**src/rtl/serializer.sv**
```systemverilog
// serializer: parallel-to-serial converter, MSB first, one bit per clock.
//
// Accepts a DATA_W-bit word plus a bit-count modifier and shifts the selected
// top bits out on ser_data_o, each qualified by ser_data_val_o. The producer
// may present the next word in the last-bit cycle for a gapless stream.
//
// Ports:
//   clk_i          - clock, rising edge
//   arst_n_i       - asynchronous active-low reset
//   data_i         - parallel word, bit DATA_W-1 sent first
//   data_mod_i     - bit count: 0 = DATA_W, 1/2 illegal (dropped), else count
//   data_val_i     - data_i/data_mod_i valid this cycle
//   ser_data_o     - serial data bit (0 when not valid)
//   ser_data_val_o - serial bit valid
//   busy_o         - cannot accept a word this cycle
module serializer #(
  parameter int unsigned DATA_W = 16,
  parameter int unsigned MOD_W  = $clog2(DATA_W)
) (
  input  logic              clk_i,
  input  logic              arst_n_i,
  input  logic [DATA_W-1:0] data_i,
  input  logic [MOD_W-1:0]  data_mod_i,
  input  logic              data_val_i,
  output logic              ser_data_o,
  output logic              ser_data_val_o,
  output logic              busy_o
);

  typedef enum logic [0:0] {StIdle, StShift} state_e;

  localparam logic [MOD_W:0] FullLen = (MOD_W+1)'(DATA_W);
  localparam logic [MOD_W:0] CntOne  = (MOD_W+1)'(1);
  localparam logic [MOD_W:0] CntTwo  = (MOD_W+1)'(2);

  state_e            state_q, state_d;
  // sr_q holds the bits still to be sent after the one currently on ser_data_o.
  logic [DATA_W-1:0] sr_q, sr_d;
  // cnt_q counts remaining bits including the one currently on ser_data_o.
  logic [MOD_W:0]    cnt_q, cnt_d;
  logic              ser_d, val_d, busy_d;

  logic              legal;
  logic              accept;
  logic              last_bit;
  logic [MOD_W:0]    len;

  assign legal    = (data_mod_i != MOD_W'(1)) && (data_mod_i != MOD_W'(2));
  assign accept   = data_val_i && !busy_o && legal;
  assign last_bit = (cnt_q == CntOne);
  assign len      = (data_mod_i == '0) ? FullLen : {1'b0, data_mod_i};

  // State register
  always_ff @(posedge clk_i or negedge arst_n_i) begin
    if (!arst_n_i) begin
      state_q <= StIdle;
    end else begin
      state_q <= state_d;
    end
  end

  // Next-state logic
  always_comb begin
    state_d = state_q;
    unique case (state_q)
      StIdle:  if (accept) state_d = StShift;
      StShift: if (last_bit && !accept) state_d = StIdle;
      default: state_d = StIdle;
    endcase
  end

  // Datapath and registered-output next values
  always_comb begin
    sr_d   = '0;
    cnt_d  = '0;
    ser_d  = 1'b0;
    val_d  = 1'b0;
    busy_d = 1'b0;
    unique case (state_q)
      StIdle: begin
        if (accept) begin
          ser_d  = data_i[DATA_W-1];
          sr_d   = {data_i[DATA_W-2:0], 1'b0};
          cnt_d  = len;
          val_d  = 1'b1;
          busy_d = (len > CntOne);
        end
      end
      StShift: begin
        if (last_bit) begin
          // Reload on the last-bit cycle keeps the stream gapless.
          if (accept) begin
            ser_d  = data_i[DATA_W-1];
            sr_d   = {data_i[DATA_W-2:0], 1'b0};
            cnt_d  = len;
            val_d  = 1'b1;
            busy_d = (len > CntOne);
          end
        end else begin
          ser_d  = sr_q[DATA_W-1];
          sr_d   = {sr_q[DATA_W-2:0], 1'b0};
          cnt_d  = cnt_q - CntOne;
          val_d  = 1'b1;
          // Busy drops in the cycle that shows the last bit.
          busy_d = (cnt_q > CntTwo);
        end
      end
      default: ;
    endcase
  end

  // Datapath and output registers
  always_ff @(posedge clk_i or negedge arst_n_i) begin
    if (!arst_n_i) begin
      sr_q           <= '0;
      cnt_q          <= '0;
      ser_data_o     <= 1'b0;
      ser_data_val_o <= 1'b0;
      busy_o         <= 1'b0;
    end else begin
      sr_q           <= sr_d;
      cnt_q          <= cnt_d;
      ser_data_o     <= ser_d;
      ser_data_val_o <= val_d;
      busy_o         <= busy_d;
    end
  end

endmodule

```
**config.mk**
```make
export PLATFORM = ihp-sg13g2
export DESIGN_NAME = serializer
export DESIGN_NICKNAME = d
export VERILOG_FILES = /design/src/rtl/serializer.sv
export SDC_FILE = /design/constraint.sdc
export NUM_CORES = 1
export LEC_CHECK = 0
export BUFFER_PORTS_ARGS = -buffer_cell sg13g2_buf_4
export CELL_PAD_IN_SITES_DETAIL_PLACEMENT = 1
export CELL_PAD_IN_SITES_GLOBAL_PLACEMENT = 1
export CORE_MARGIN = 30
export CORE_UTILIZATION = 30
export CTS_BUF_LIST = sg13g2_buf_16
export DETAILED_ROUTE_END_ITERATION = 7
export GPL_ROUTABILITY_DRIVEN = 0
export PLACE_DENSITY = 0.65
export SLEW_MARGIN = 10
export SYNTH_ARGS = -nofsm -noshare
export SYNTH_HDL_FRONTEND = slang
export SYNTH_SLANG_ARGS = --single-unit
```
**constraint.sdc**
```tcl
create_clock -name clk_i -period 0.89 [get_ports clk_i]
set_input_delay 0.089 -clock clk_i [delete_from_list [all_inputs] [get_ports clk_i]]
set_output_delay 0.089 -clock clk_i [all_outputs]
set_load 0.02 [all_outputs]
```
==> results of run 1 <==
[final cells by class]
type                            instances  area, sq um
Fill cell                             453         3603
Sequential cell                        23         1129
Timing Repair Buffer                   55        702.2
Multi-Input combinational cell         62        593.3
Clock buffer                            5        226.8
Inverter                               17        92.53
Clock inverter                          3        16.33
[what timing repair did]
item,CTS,global route
endpoints found under the setup margin,20,23
resized for setup,3,2
cloned,0,0
pin swaps,18,4
setup buffers,7,2
[worst max-delay path: cells and delay by family, from the launching register on]
kind | cells | cell delay (ns)
buf+inv | 2 | 0.24
simple gates | 2 | 0.23
compound gates | 2 | 0.20
flops | 1 | 0.18
[worst paths after layout]
path | start | endpoint | slack, ns | cells after the start
setup / recovery | cnt_q[2]$_DFF_PN0_ | sr_q[7]$_DFF_PN0_ | -0.09 | 6
hold / removal | data_i[0] | sr_q[1]$_DFF_PN0_ | 0.11 | 2
hold reg to reg | sr_q[11]$_DFF_PN0_ | sr_q[12]$_DFF_PN0_ | 0.28 | 2
min in group asynchronous | arst_n_i | sr_q[8]$_DFF_PN0_ | 0.14 | 1
max in group asynchronous | arst_n_i | sr_q[1]$_DFF_PN0_ | 0.47 | 2
setup reg to reg | cnt_q[2]$_DFF_PN0_ | sr_q[7]$_DFF_PN0_ | -0.09 | 6
[cell families after synthesis]
family	count (synthesis)	share of synthesized area, %
simple gates	34	15.83
compound gates	24	11.48
flops	23	57.50
buf+inv	22	12.22
xor+xnor	4	2.963
[per-stage QoR]
| stage | util, % | power, W | cells | TNS [ns] |
|---|---|---|---|---|
| 2_1_floorplan | - | 0.003029 | 107 | 0 |
| 3_3_place_gp | 38.24 | 0.003378 | 149 | -0.3978 |
| 3_5_place_dp | 38.24 | 0.003427 | 149 | -1.237 |
| 4_1_cts | 43.14 | 0.004732 | 164 | -1.469 |
| 5_1_grt | 43.37 | 0.004937 | 165 | -2.836 |
| 6_report | 43.37 | 0.004714 | 165 | -1.154 |
[routing by layer]
| metal | global-route usage [%] | wire length, um | vias to the layer above |
|---|---|---|---|
| Metal1 | - | - | 491 |
| Metal2 | 7.573 | 2343 | 382 |
| Metal3 | 5.211 | 1820 | 4 |
| Metal4 | 0 | 17 | 0 |
| Metal5 | 0 | 0 | - |
[registers in the layout, summed over array words and instances (netlist names)]
register,flops
cnt_q,5
busy_o,1
ser_data_val_o,1
ser_data_o,1
sr_q,15
[power by group through the flow]
stage	combinational [W]	clock, W	sequential, W
floorplan	0.000901	0	0.00213
global placement	0.00130	0	0.00208
detailed placement	0.00134	0	0.00208
CTS	0.00149	0.00117	0.00208
global route	0.00165	0.00120	0.00209
finish	0.00150	0.00114	0.00207
[placed cells by master (no fill, tap or decap), drive strengths merged]
cell type / synthesis / layout
inv: 17 / 20
buf: 5 / 60
xnor2: 2 / 2
nand2: 1 / 1
o21ai: 22 / 22
a21oi: 1 / 1
a22oi: 1 / 1
or3: 1 / 1
and3: 1 / 1
nor2b: 3 / 3
nand2b: 3 / 3
nor3: 2 / 2
dfrbpq: 23 / 23
xor2: 2 / 2
nor2: 3 / 3
nand3: 19 / 19
nand4: 1 / 1
==> flow_metrics.env, run 1 <==
export IMPL_outcome="finished with violations"
export IMPL_violations="negative setup slack"
export IMPL_die_w_um=140.8
export IMPL_synth_top_area_share_pct=57.50
export IMPL_ant_nets=0
export IMPL_clk_pin_slew_worst_paths_ns=0.02
export IMPL_ys_seq_area_share_pct=57.50
export IMPL_dp_slack_ns=-0.1201
export IMPL_drtPass1Iterations=4
export IMPL_synth_top_area_cell="dfrbpq_1"
export IMPL_ys_ff_latch=23
export IMPL_syn_inst=107
export IMPL_grt_usage_pct=3.137
export IMPL_crit_required_ns=0.89
export IMPL_fin_ws_ns=-0.09209
export IMPL_end_kind="flip-flop"
export IMPL_cp_start_kind="flip-flop"
export IMPL_setup_violations=20
export IMPL_core_rowCount=21
export IMPL_worst_setup_path_type="reg2reg"
export IMPL_fin_crit_ns=0.9821
export IMPL_netlist_area_sq_mm=0.001960
export IMPL_crit_fanout=7
export IMPL_maxCapViolCount=0
export IMPL_comb_power_share_pct=31.8
export IMPL_cts_tree="built"
export IMPL_grt_pass1_vias=1000
export IMPL_p_leak_nw=228.6
export IMPL_finalHoldViolCount=0
export IMPL_cts_buffers=5
export IMPL_vias=877
export IMPL_syn_to_final_growth_pct=40.83
export IMPL_start_util_pct=30.80
export IMPL_wirelength_um=4180
export IMPL_drive_gt1_share_pct=27.27
export IMPL_drt_vias_per_instance=5.315
export IMPL_ys_warn_count=1
export IMPL_cts_sinks=23
export IMPL_powerDensity_mw_per_mm2=1708
export IMPL_timing_final_crit_share_pct=110.3
export IMPL_min_delay_path_class="in2reg"
export IMPL_drt_wirelength_per_cell_um=25.33
export IMPL_crit_arrival_ns=0.99
export IMPL_die_area_sq_mm=0.01983
export IMPL_relSlewSlack_pct=91.35
export IMPL_port_buffer_count=25
export IMPL_synth_area_top_cells="dfrbpq_1 58%, o21ai_1 10%, nand3_1 8.8%"
export IMPL_drv_fanout=0
export IMPL_max_freq_mhz=1018
export IMPL_io_pins=26
export IMPL_nNetsFinal=187
export IMPL_synth_common_cells="23 x dfrbpq_1, 22 x o21ai_1, 19 x nand3_1"
export IMPL_design_area_sq_mm=0.002760
export IMPL_clock_latency_ns=0.14
export IMPL_worstMarginPinSlew_ns=0.2168
export IMPL_slew_violations=0
export IMPL_critical_path_max_stage_delay_ns=0.18
export IMPL_syn_nets=130
export IMPL_detail_route_iter0_violations=22
export IMPL_num_antenna_cells=0
export IMPL_p_clk_share_pct=24.2
export IMPL_skew_ns=0.001470
export IMPL_clock_path_buffers=2
export IMPL_ctsHoldBuffers=0
export IMPL_yosysMostFrequentCell="dfrbpq_1"
export IMPL_hold_ws_ns=0.1119
export IMPL_drc=0
export IMPL_cp_cell_sequence="or3_1 > o21ai_1 > buf_4 > buf_8 > nand3_1 > o21ai_1"
export IMPL_dp_hpwl_um=3304
export IMPL_dieHeight_um=140.8
export IMPL_grt_max_degree=9
export IMPL_vdd_ir_drop_max_mv=4.969
export IMPL_synth_cell_types=19
export IMPL_rsz0062_at_grt="yes"
export IMPL_antenna_found_initial=0
export IMPL_clock_root_buffer="buf_16"
export IMPL_grt_pass1_wl_um=6494
export IMPL_pwr_share_seq_pct=43.9
export IMPL_place_area_sq_mm=0.002433
export IMPL_taps=0
export IMPL_htreeDepth=2
export IMPL_overflow=0
export IMPL_synth_avg_cell_area_sq_um=18.31
export IMPL_internal_power_w=0.003617
export IMPL_p_sw_w=0.001096
export IMPL_synth_ff_type="dfrbpq_1"
export IMPL_slowest_stage="dfrbpq_2"
export IMPL_path_common_cell="o21ai_1"
export IMPL_power_switching_share_pct=23.25
export IMPL_core_sq_mm=0.006363
Note: power is estimated with default switching activity, not from simulation.
==> run 2: changes to the inputs <==
--- a/config.mk
+++ b/config.mk
@@ -6,6 +6,7 @@
 export NUM_CORES = 1
 export LEC_CHECK = 0
 export BUFFER_PORTS_ARGS = -buffer_cell sg13g2_buf_4
+export CAP_MARGIN = 40
 export CELL_PAD_IN_SITES_DETAIL_PLACEMENT = 1
 export CELL_PAD_IN_SITES_GLOBAL_PLACEMENT = 1
 export CORE_MARGIN = 30
@@ -14,6 +15,7 @@
 export DETAILED_ROUTE_END_ITERATION = 7
 export GPL_ROUTABILITY_DRIVEN = 0
 export PLACE_DENSITY = 0.65
+export REMOVE_ABC_BUFFERS = 1
 export SLEW_MARGIN = 10
 export SYNTH_ARGS = -nofsm -noshare
 export SYNTH_HDL_FRONTEND = slang
==> constraint.sdc (replaced) <==
create_clock -name clk_i -period 0.87 [get_ports clk_i]
set_input_delay 0.087 -clock clk_i [delete_from_list [all_inputs] [get_ports clk_i]]
set_output_delay 0.087 -clock clk_i [all_outputs]
set_load 0.02 [all_outputs]
==> flow_metrics.env, run 2 (same netlist as run 1, synthesis figures left out) <==
export IMPL_core_rowCount=21
export IMPL_timing_final_crit_share_pct=115.6
export IMPL_die_area_sq_mm=0.01983
export IMPL_violations="negative setup slack"
export IMPL_crit_required_ns=0.87
export IMPL_drive_gt1_share_pct=23.46
export IMPL_skew_ns=0.001327
export IMPL_total_power_w=0.004674
export IMPL_holdPathStages=2
export IMPL_cp_startpoint="cnt_q[2]$_DFF_PN0_"
export IMPL_finalHoldViolCount=0
export IMPL_detail_route_iter0_violations=48
export IMPL_clk_pin_slew_worst_paths_ns=0.02
export IMPL_drv_fanout=0
export IMPL_drt_wirelength_per_cell_um=25.21
export IMPL_grt_usage_pct=3.071
export IMPL_drt_vias_per_instance=5.389
export IMPL_drtPass1Iterations=4
export IMPL_wl_metal4_um=0
export IMPL_cp_start_kind="flip-flop"
export IMPL_worstReg2RegStart="cnt_q[2]$_DFF_PN0_"
export IMPL_relSlewSlack_pct=92.66
export IMPL_port_buffer_count=25
export IMPL_cts_tree="built"
export IMPL_vias=873
export IMPL_reg_top3="sr_q (15), cnt_q (5)"
export IMPL_outcome="finished with violations"
export IMPL_cts_sinks=23
export IMPL_fillers=459
export IMPL_drc=0
export IMPL_num_antenna_cells=0
export IMPL_antenna_found_initial=0
export IMPL_cts_buffers=5
export IMPL_reg2reg_depth=6
export IMPL_grt_pass1_wl_um=6393
export IMPL_p_leak_nw=230.7
export IMPL_grt_pass1_vias=983
export IMPL_ctsHoldBuffers=0
export IMPL_core_sq_mm=0.006363
export IMPL_worst_setup_path_type="reg2reg"
export IMPL_min_delay_path_class="in2reg"
export IMPL_end_kind="flip-flop"
export IMPL_grt_max_degree=9
export IMPL_final_core_util_pct=42.26
export IMPL_hold_ws_ns=0.1107
export IMPL_mostFrequentLayoutCells="25 x buf_4, 23 x dfrbpq_1, 22 x o21ai_1, 22 x buf_1, 19 x nand3_1"
export IMPL_clock_path_buffers=2
export IMPL_dp_slack_ns=-0.1332
export IMPL_min_to="sr_q[1]$_DFF_PN0_"
export IMPL_largest_register="sr_q"
export IMPL_fin_crit_ns=1.005
export IMPL_max_freq_mhz=994.7
export IMPL_crit_fanout=8
export IMPL_ant_nets=0
export IMPL_clock_root_buffer="buf_16"
export IMPL_r2r_end="sr_q[4]$_DFF_PN0_"
export IMPL_min_delay_start="data_i[0]"
export IMPL_clock_latency_ns=0.13
export IMPL_dp_hpwl_um=3226
export IMPL_mostFrequentLayoutCell="buf_4"
export IMPL_htreeDepth=2
export IMPL_dp_cells=148
export IMPL_vdd_ir_drop_max_mv=5.386
export IMPL_largest_reg_flops=15
export IMPL_wirelength_um=4084
export IMPL_crit_arrival_ns=1.01
export IMPL_dieHeight_um=140.8
export IMPL_slew_violations=0
export IMPL_worstMarginPinSlew_ns=0.1839
export IMPL_drt_metal2_wl_um=2307
export IMPL_setup_violations=21
export IMPL_route_metal3_wl_um=1776
export IMPL_die_w_um=140.8
export IMPL_final_cells=162
export IMPL_overflow=0
export IMPL_syn_to_final_growth_pct=37.22
export IMPL_maxCapViolCount=0
export IMPL_fin_ws_ns=-0.1354
export IMPL_r2r_setup_slack_ns=-0.14
export IMPL_rsz0062_at_grt="yes"
export IMPL_nNetsFinal=186
export IMPL_io_pins=26
export IMPL_taps=0
export IMPL_start_util_pct=30.80
export IMPL_powerDensity_mw_per_mm2=1738
## run 2: repair_timing
item                                    CTS  global route
pin swaps                                12             3
setup buffers                             8             1
endpoints found under the setup margin   22            23
endpoints found under the hold margin     0             0
resized for setup                         3             0
## run 2: where the power goes
group          switching (W)  internal [W]  total, W
sequential         0.0000865       0.00203   0.00211
combinational       0.000688      0.000714   0.00140
clock               0.000320      0.000839   0.00116
total                0.00109       0.00358   0.00467
## run 2: cell type report
class	count	area [sq um]	share of cell area (%)
multi-input cells	62	593.3	22.06
clock inverters	1	5.443	0.2024
flip-flops and latches	23	1127	41.90
repair buffers	54	644.1	23.95
inverters	17	92.53	3.441
clock buffers	5	226.8	8.435
## run 2: critical path, cell delays in order, from the launching register on
cell and delay [ns]:
dfrbpq_1 0.17, or3_1 0.17, o21ai_1 0.16, buf_2 0.15, buf_8 0.09, nand3_1 0.08
o21ai_1 0.05
## run 2: worst max path at each step
stage,slack (ns),endpoint,cells past startpoint
2_1_floorplan,-0.79,cnt_q[4]$_DFF_PN0_,4
3_3_place_gp,-0.08,sr_q[11]$_DFF_PN0_,6
3_5_place_dp,-0.13,sr_q[3]$_DFF_PN0_,6
4_1_cts,-0.11,cnt_q[4]$_DFF_PN0_,5
5_1_grt,-0.19,sr_q[9]$_DFF_PN0_,6
6_report,-0.14,sr_q[4]$_DFF_PN0_,6
## run 2: layer usage
| layer | share of wire, % | vias to the layer above | track usage, % |
|---|---|---|---|
| Metal1 | - | 485 | - |
| Metal3 | 43 | 0 | 4.782 |
| Metal4 | 0 | 0 | 0 |
| Metal5 | 0 | - | 0 |
| Metal2 | 56 | 388 | 7.827 |
## run 2: through the flow
step                area [sq um]  setup TNS (ns)
global route                2689          -3.330
finish                      2689          -2.271
CTS                         2689          -1.635
detailed placement          2380          -2.127
floorplan                   1813          -16.22
global placement            2380          -1.102
==> run 3: changes to the inputs <==
--- a/config.mk
+++ b/config.mk
@@ -9,14 +9,16 @@
 export CAP_MARGIN = 40
 export CELL_PAD_IN_SITES_DETAIL_PLACEMENT = 1
 export CELL_PAD_IN_SITES_GLOBAL_PLACEMENT = 1
+export CORE_ASPECT_RATIO = 0.8
 export CORE_MARGIN = 30
-export CORE_UTILIZATION = 30
+export CORE_UTILIZATION = 36
 export CTS_BUF_LIST = sg13g2_buf_16
 export DETAILED_ROUTE_END_ITERATION = 7
 export GPL_ROUTABILITY_DRIVEN = 0
-export PLACE_DENSITY = 0.65
+export PLACE_DENSITY = 0.76
 export REMOVE_ABC_BUFFERS = 1
 export SLEW_MARGIN = 10
 export SYNTH_ARGS = -nofsm -noshare
 export SYNTH_HDL_FRONTEND = slang
 export SYNTH_SLANG_ARGS = --single-unit
+export TNS_END_PERCENT = 30
==> flow_metrics.env, run 3 (same netlist as run 1, synthesis figures left out) <==
export IMPL_crit_fanout=8
export IMPL_dp_slack_ns=-0.1580
export IMPL_clk_pin_slew_worst_paths_ns=0.02
export IMPL_r2r_end="cnt_q[3]$_DFF_PN0_"
export IMPL_nNetsFinal=187
export IMPL_place_area_sq_mm=0.002404
export IMPL_drv_fanout=0
export IMPL_ant_nets=0
export IMPL_slew_violations=0
export IMPL_p_leak_nw=164.7
export IMPL_rsz0062_at_grt="yes"
export IMPL_end_kind="flip-flop"
export IMPL_design_area_sq_mm=0.002703
export IMPL_reg2reg_depth=6
export IMPL_crit_arrival_ns=0.99
export IMPL_ctsHoldBuffers=0
export IMPL_use_metal4_pct=0
export IMPL_drtPass1Iterations=4
export IMPL_cts_tree="built"
export IMPL_slowest_stage="dfrbpq_1"
export IMPL_drt_vias_per_instance=5.442
export IMPL_powerDensity_mw_per_mm2=1747
export IMPL_port_buffer_count=25
export IMPL_fillers=361
export IMPL_max_freq_mhz=1005
export IMPL_cp_cell_sequence="or3_1 > o21ai_1 > buf_2 > buf_8 > nand3_1 > o21ai_1"
export IMPL_grt_busiest_layer="Metal2"
export IMPL_worst_setup_path_type="reg2reg"
export IMPL_num_antenna_cells=0
export IMPL_timing_final_crit_share_pct=114.3
export IMPL_finalHoldViolCount=0
export IMPL_die_area_sq_mm=0.01795
export IMPL_cp_start_kind="flip-flop"
export IMPL_critical_path_max_stage_delay_ns=0.17
export IMPL_register_area_sq_mm=0.001127
export IMPL_setup_violations=20
export IMPL_min_to="sr_q[1]$_DFF_PN0_"
export IMPL_worstMarginPinSlew_ns=0.2181
export IMPL_cts_buffers=5
export IMPL_clock_root_buffer="buf_16"
export IMPL_mostFrequentLayoutCells="25 x buf_4, 23 x dfrbpq_1, 22 x o21ai_1"
export IMPL_maxCapViolCount=0
export IMPL_clock_path_buffers=2
export IMPL_drive_gt1_share_pct=25.77
export IMPL_grt_max_degree=9
export IMPL_start_util_pct=37.15
export IMPL_fin_crit_ns=0.9947
export IMPL_drt_wirelength_per_cell_um=25.21
export IMPL_dp_hpwl_um=3187
export IMPL_min_delay_path_class="in2reg"
export IMPL_violations="negative setup slack"
export IMPL_min_delay_start="data_i[0]"
export IMPL_taps=0
export IMPL_core_sq_mm=0.005274
export IMPL_clock_latency_ns=0.13
export IMPL_grt_pass1_wl_um=6242
export IMPL_crit_required_ns=0.87
export IMPL_grt_pass1_vias=920
export IMPL_vias=887
export IMPL_outcome="finished with violations"
export IMPL_use_metal2_pct=9.325
export IMPL_detail_route_iter0_violations=25
export IMPL_relSlewSlack_pct=91.30
export IMPL_vdd_ir_drop_max_mv=12.16
export IMPL_reg_top3="sr_q (15), cnt_q (5)"
export IMPL_io_pins=26
export IMPL_dieHeight_um=126.0
export IMPL_overflow=0
export IMPL_fin_ws_ns=-0.1247
export IMPL_syn_to_final_growth_pct=37.96
export IMPL_worstReg2RegStart="cnt_q[4]$_DFF_PN0_"
export IMPL_cts_sinks=23
export IMPL_path_common_cell="o21ai_1"
export IMPL_skew_ns=0.001350
export IMPL_die_w_um=142.5
export IMPL_wirelength_um=4110
export IMPL_largest_reg_flops=15
export IMPL_drc=0
export IMPL_holdPathStages=2
export IMPL_multiInputGateArea_sq_um=593.3
export IMPL_antenna_found_initial=0
export IMPL_r2r_setup_slack_ns=-0.12
export IMPL_grt_use_metal3_pct=4.317
export IMPL_htreeDepth=2
export IMPL_largest_register="sr_q"
export IMPL_core_rowCount=17
export IMPL_mostFrequentLayoutCell="buf_4"
export IMPL_grt_usage_pct=3.275
-- run 3: routing by layer --
metal	routed length, um	vias up	part of all wire, %
Metal1	-	489	-
Metal2	2678	390	65
Metal3	1399	8	34
Metal4	33	0	0.80
Metal5	0	-	0
-- run 3: cell type report --
cell class | instances | area share [%]
Timing Repair Buffer | 55 | 24.36
Multi-Input combinational cell | 62 | 21.95
Inverter | 17 | 3.423
Clock buffer | 5 | 8.389
Sequential cell | 23 | 41.68
Clock inverter | 1 | 0.2013
-- run 3: repair_timing --
item                       in CTS  in global routing
pin swaps                      19                  2
gates resized for setup         4                  1
setup buffers                   2                  6
setup endpoints to repair      21                 22
-- run 3: power breakdown --
group / total [W] / switching [W] / internal, W
Combinational: 0.00144 / 0.000691 / 0.000745
Clock: 0.00116 / 0.000325 / 0.000839
Sequential: 0.00212 / 0.0000956 / 0.00203
Total: 0.00472 / 0.00111 / 0.00361
-- run 3: worst max-delay path by stage --
stage	start	end	slack (ns)	cells after the start
2_1_floorplan	cnt_q[3]$_DFF_PN0_	cnt_q[4]$_DFF_PN0_	-0.79	4
3_3_place_gp	cnt_q[2]$_DFF_PN0_	cnt_q[4]$_DFF_PN0_	-0.05	6
3_5_place_dp	cnt_q[2]$_DFF_PN0_	cnt_q[3]$_DFF_PN0_	-0.16	6
4_1_cts	cnt_q[4]$_DFF_PN0_	cnt_q[3]$_DFF_PN0_	-0.12	6
5_1_grt	cnt_q[4]$_DFF_PN0_	cnt_q[4]$_DFF_PN0_	-0.19	6
6_report	cnt_q[4]$_DFF_PN0_	cnt_q[3]$_DFF_PN0_	-0.12	6
-- run 3: metrics by stage --
stage          util, %  hold WS (ns)  power, W  cells  TNS [ns]
2_1_floorplan        -        0.1775  0.002731    102    -16.22
3_3_place_gp     45.58        0.2474  0.003406    149   -0.6566
3_5_place_dp     45.58        0.2499  0.003460    149    -1.836
4_1_cts          50.40        0.1037  0.004683    157    -1.335
5_1_grt          51.26        0.1088  0.004935    163    -2.866
6_report         51.26        0.1148  0.004722    163    -1.412
-- run 3: critical path: cells and delay by family (launching register included) --
| family | cells | cell delay (ns) |
|---|---|---|
| DFF | 1 | 0.17 |
| buffers and inverters | 2 | 0.23 |
| and+or+nand+nor | 2 | 0.26 |
| AOI/OAI and AO/OA | 2 | 0.21 |
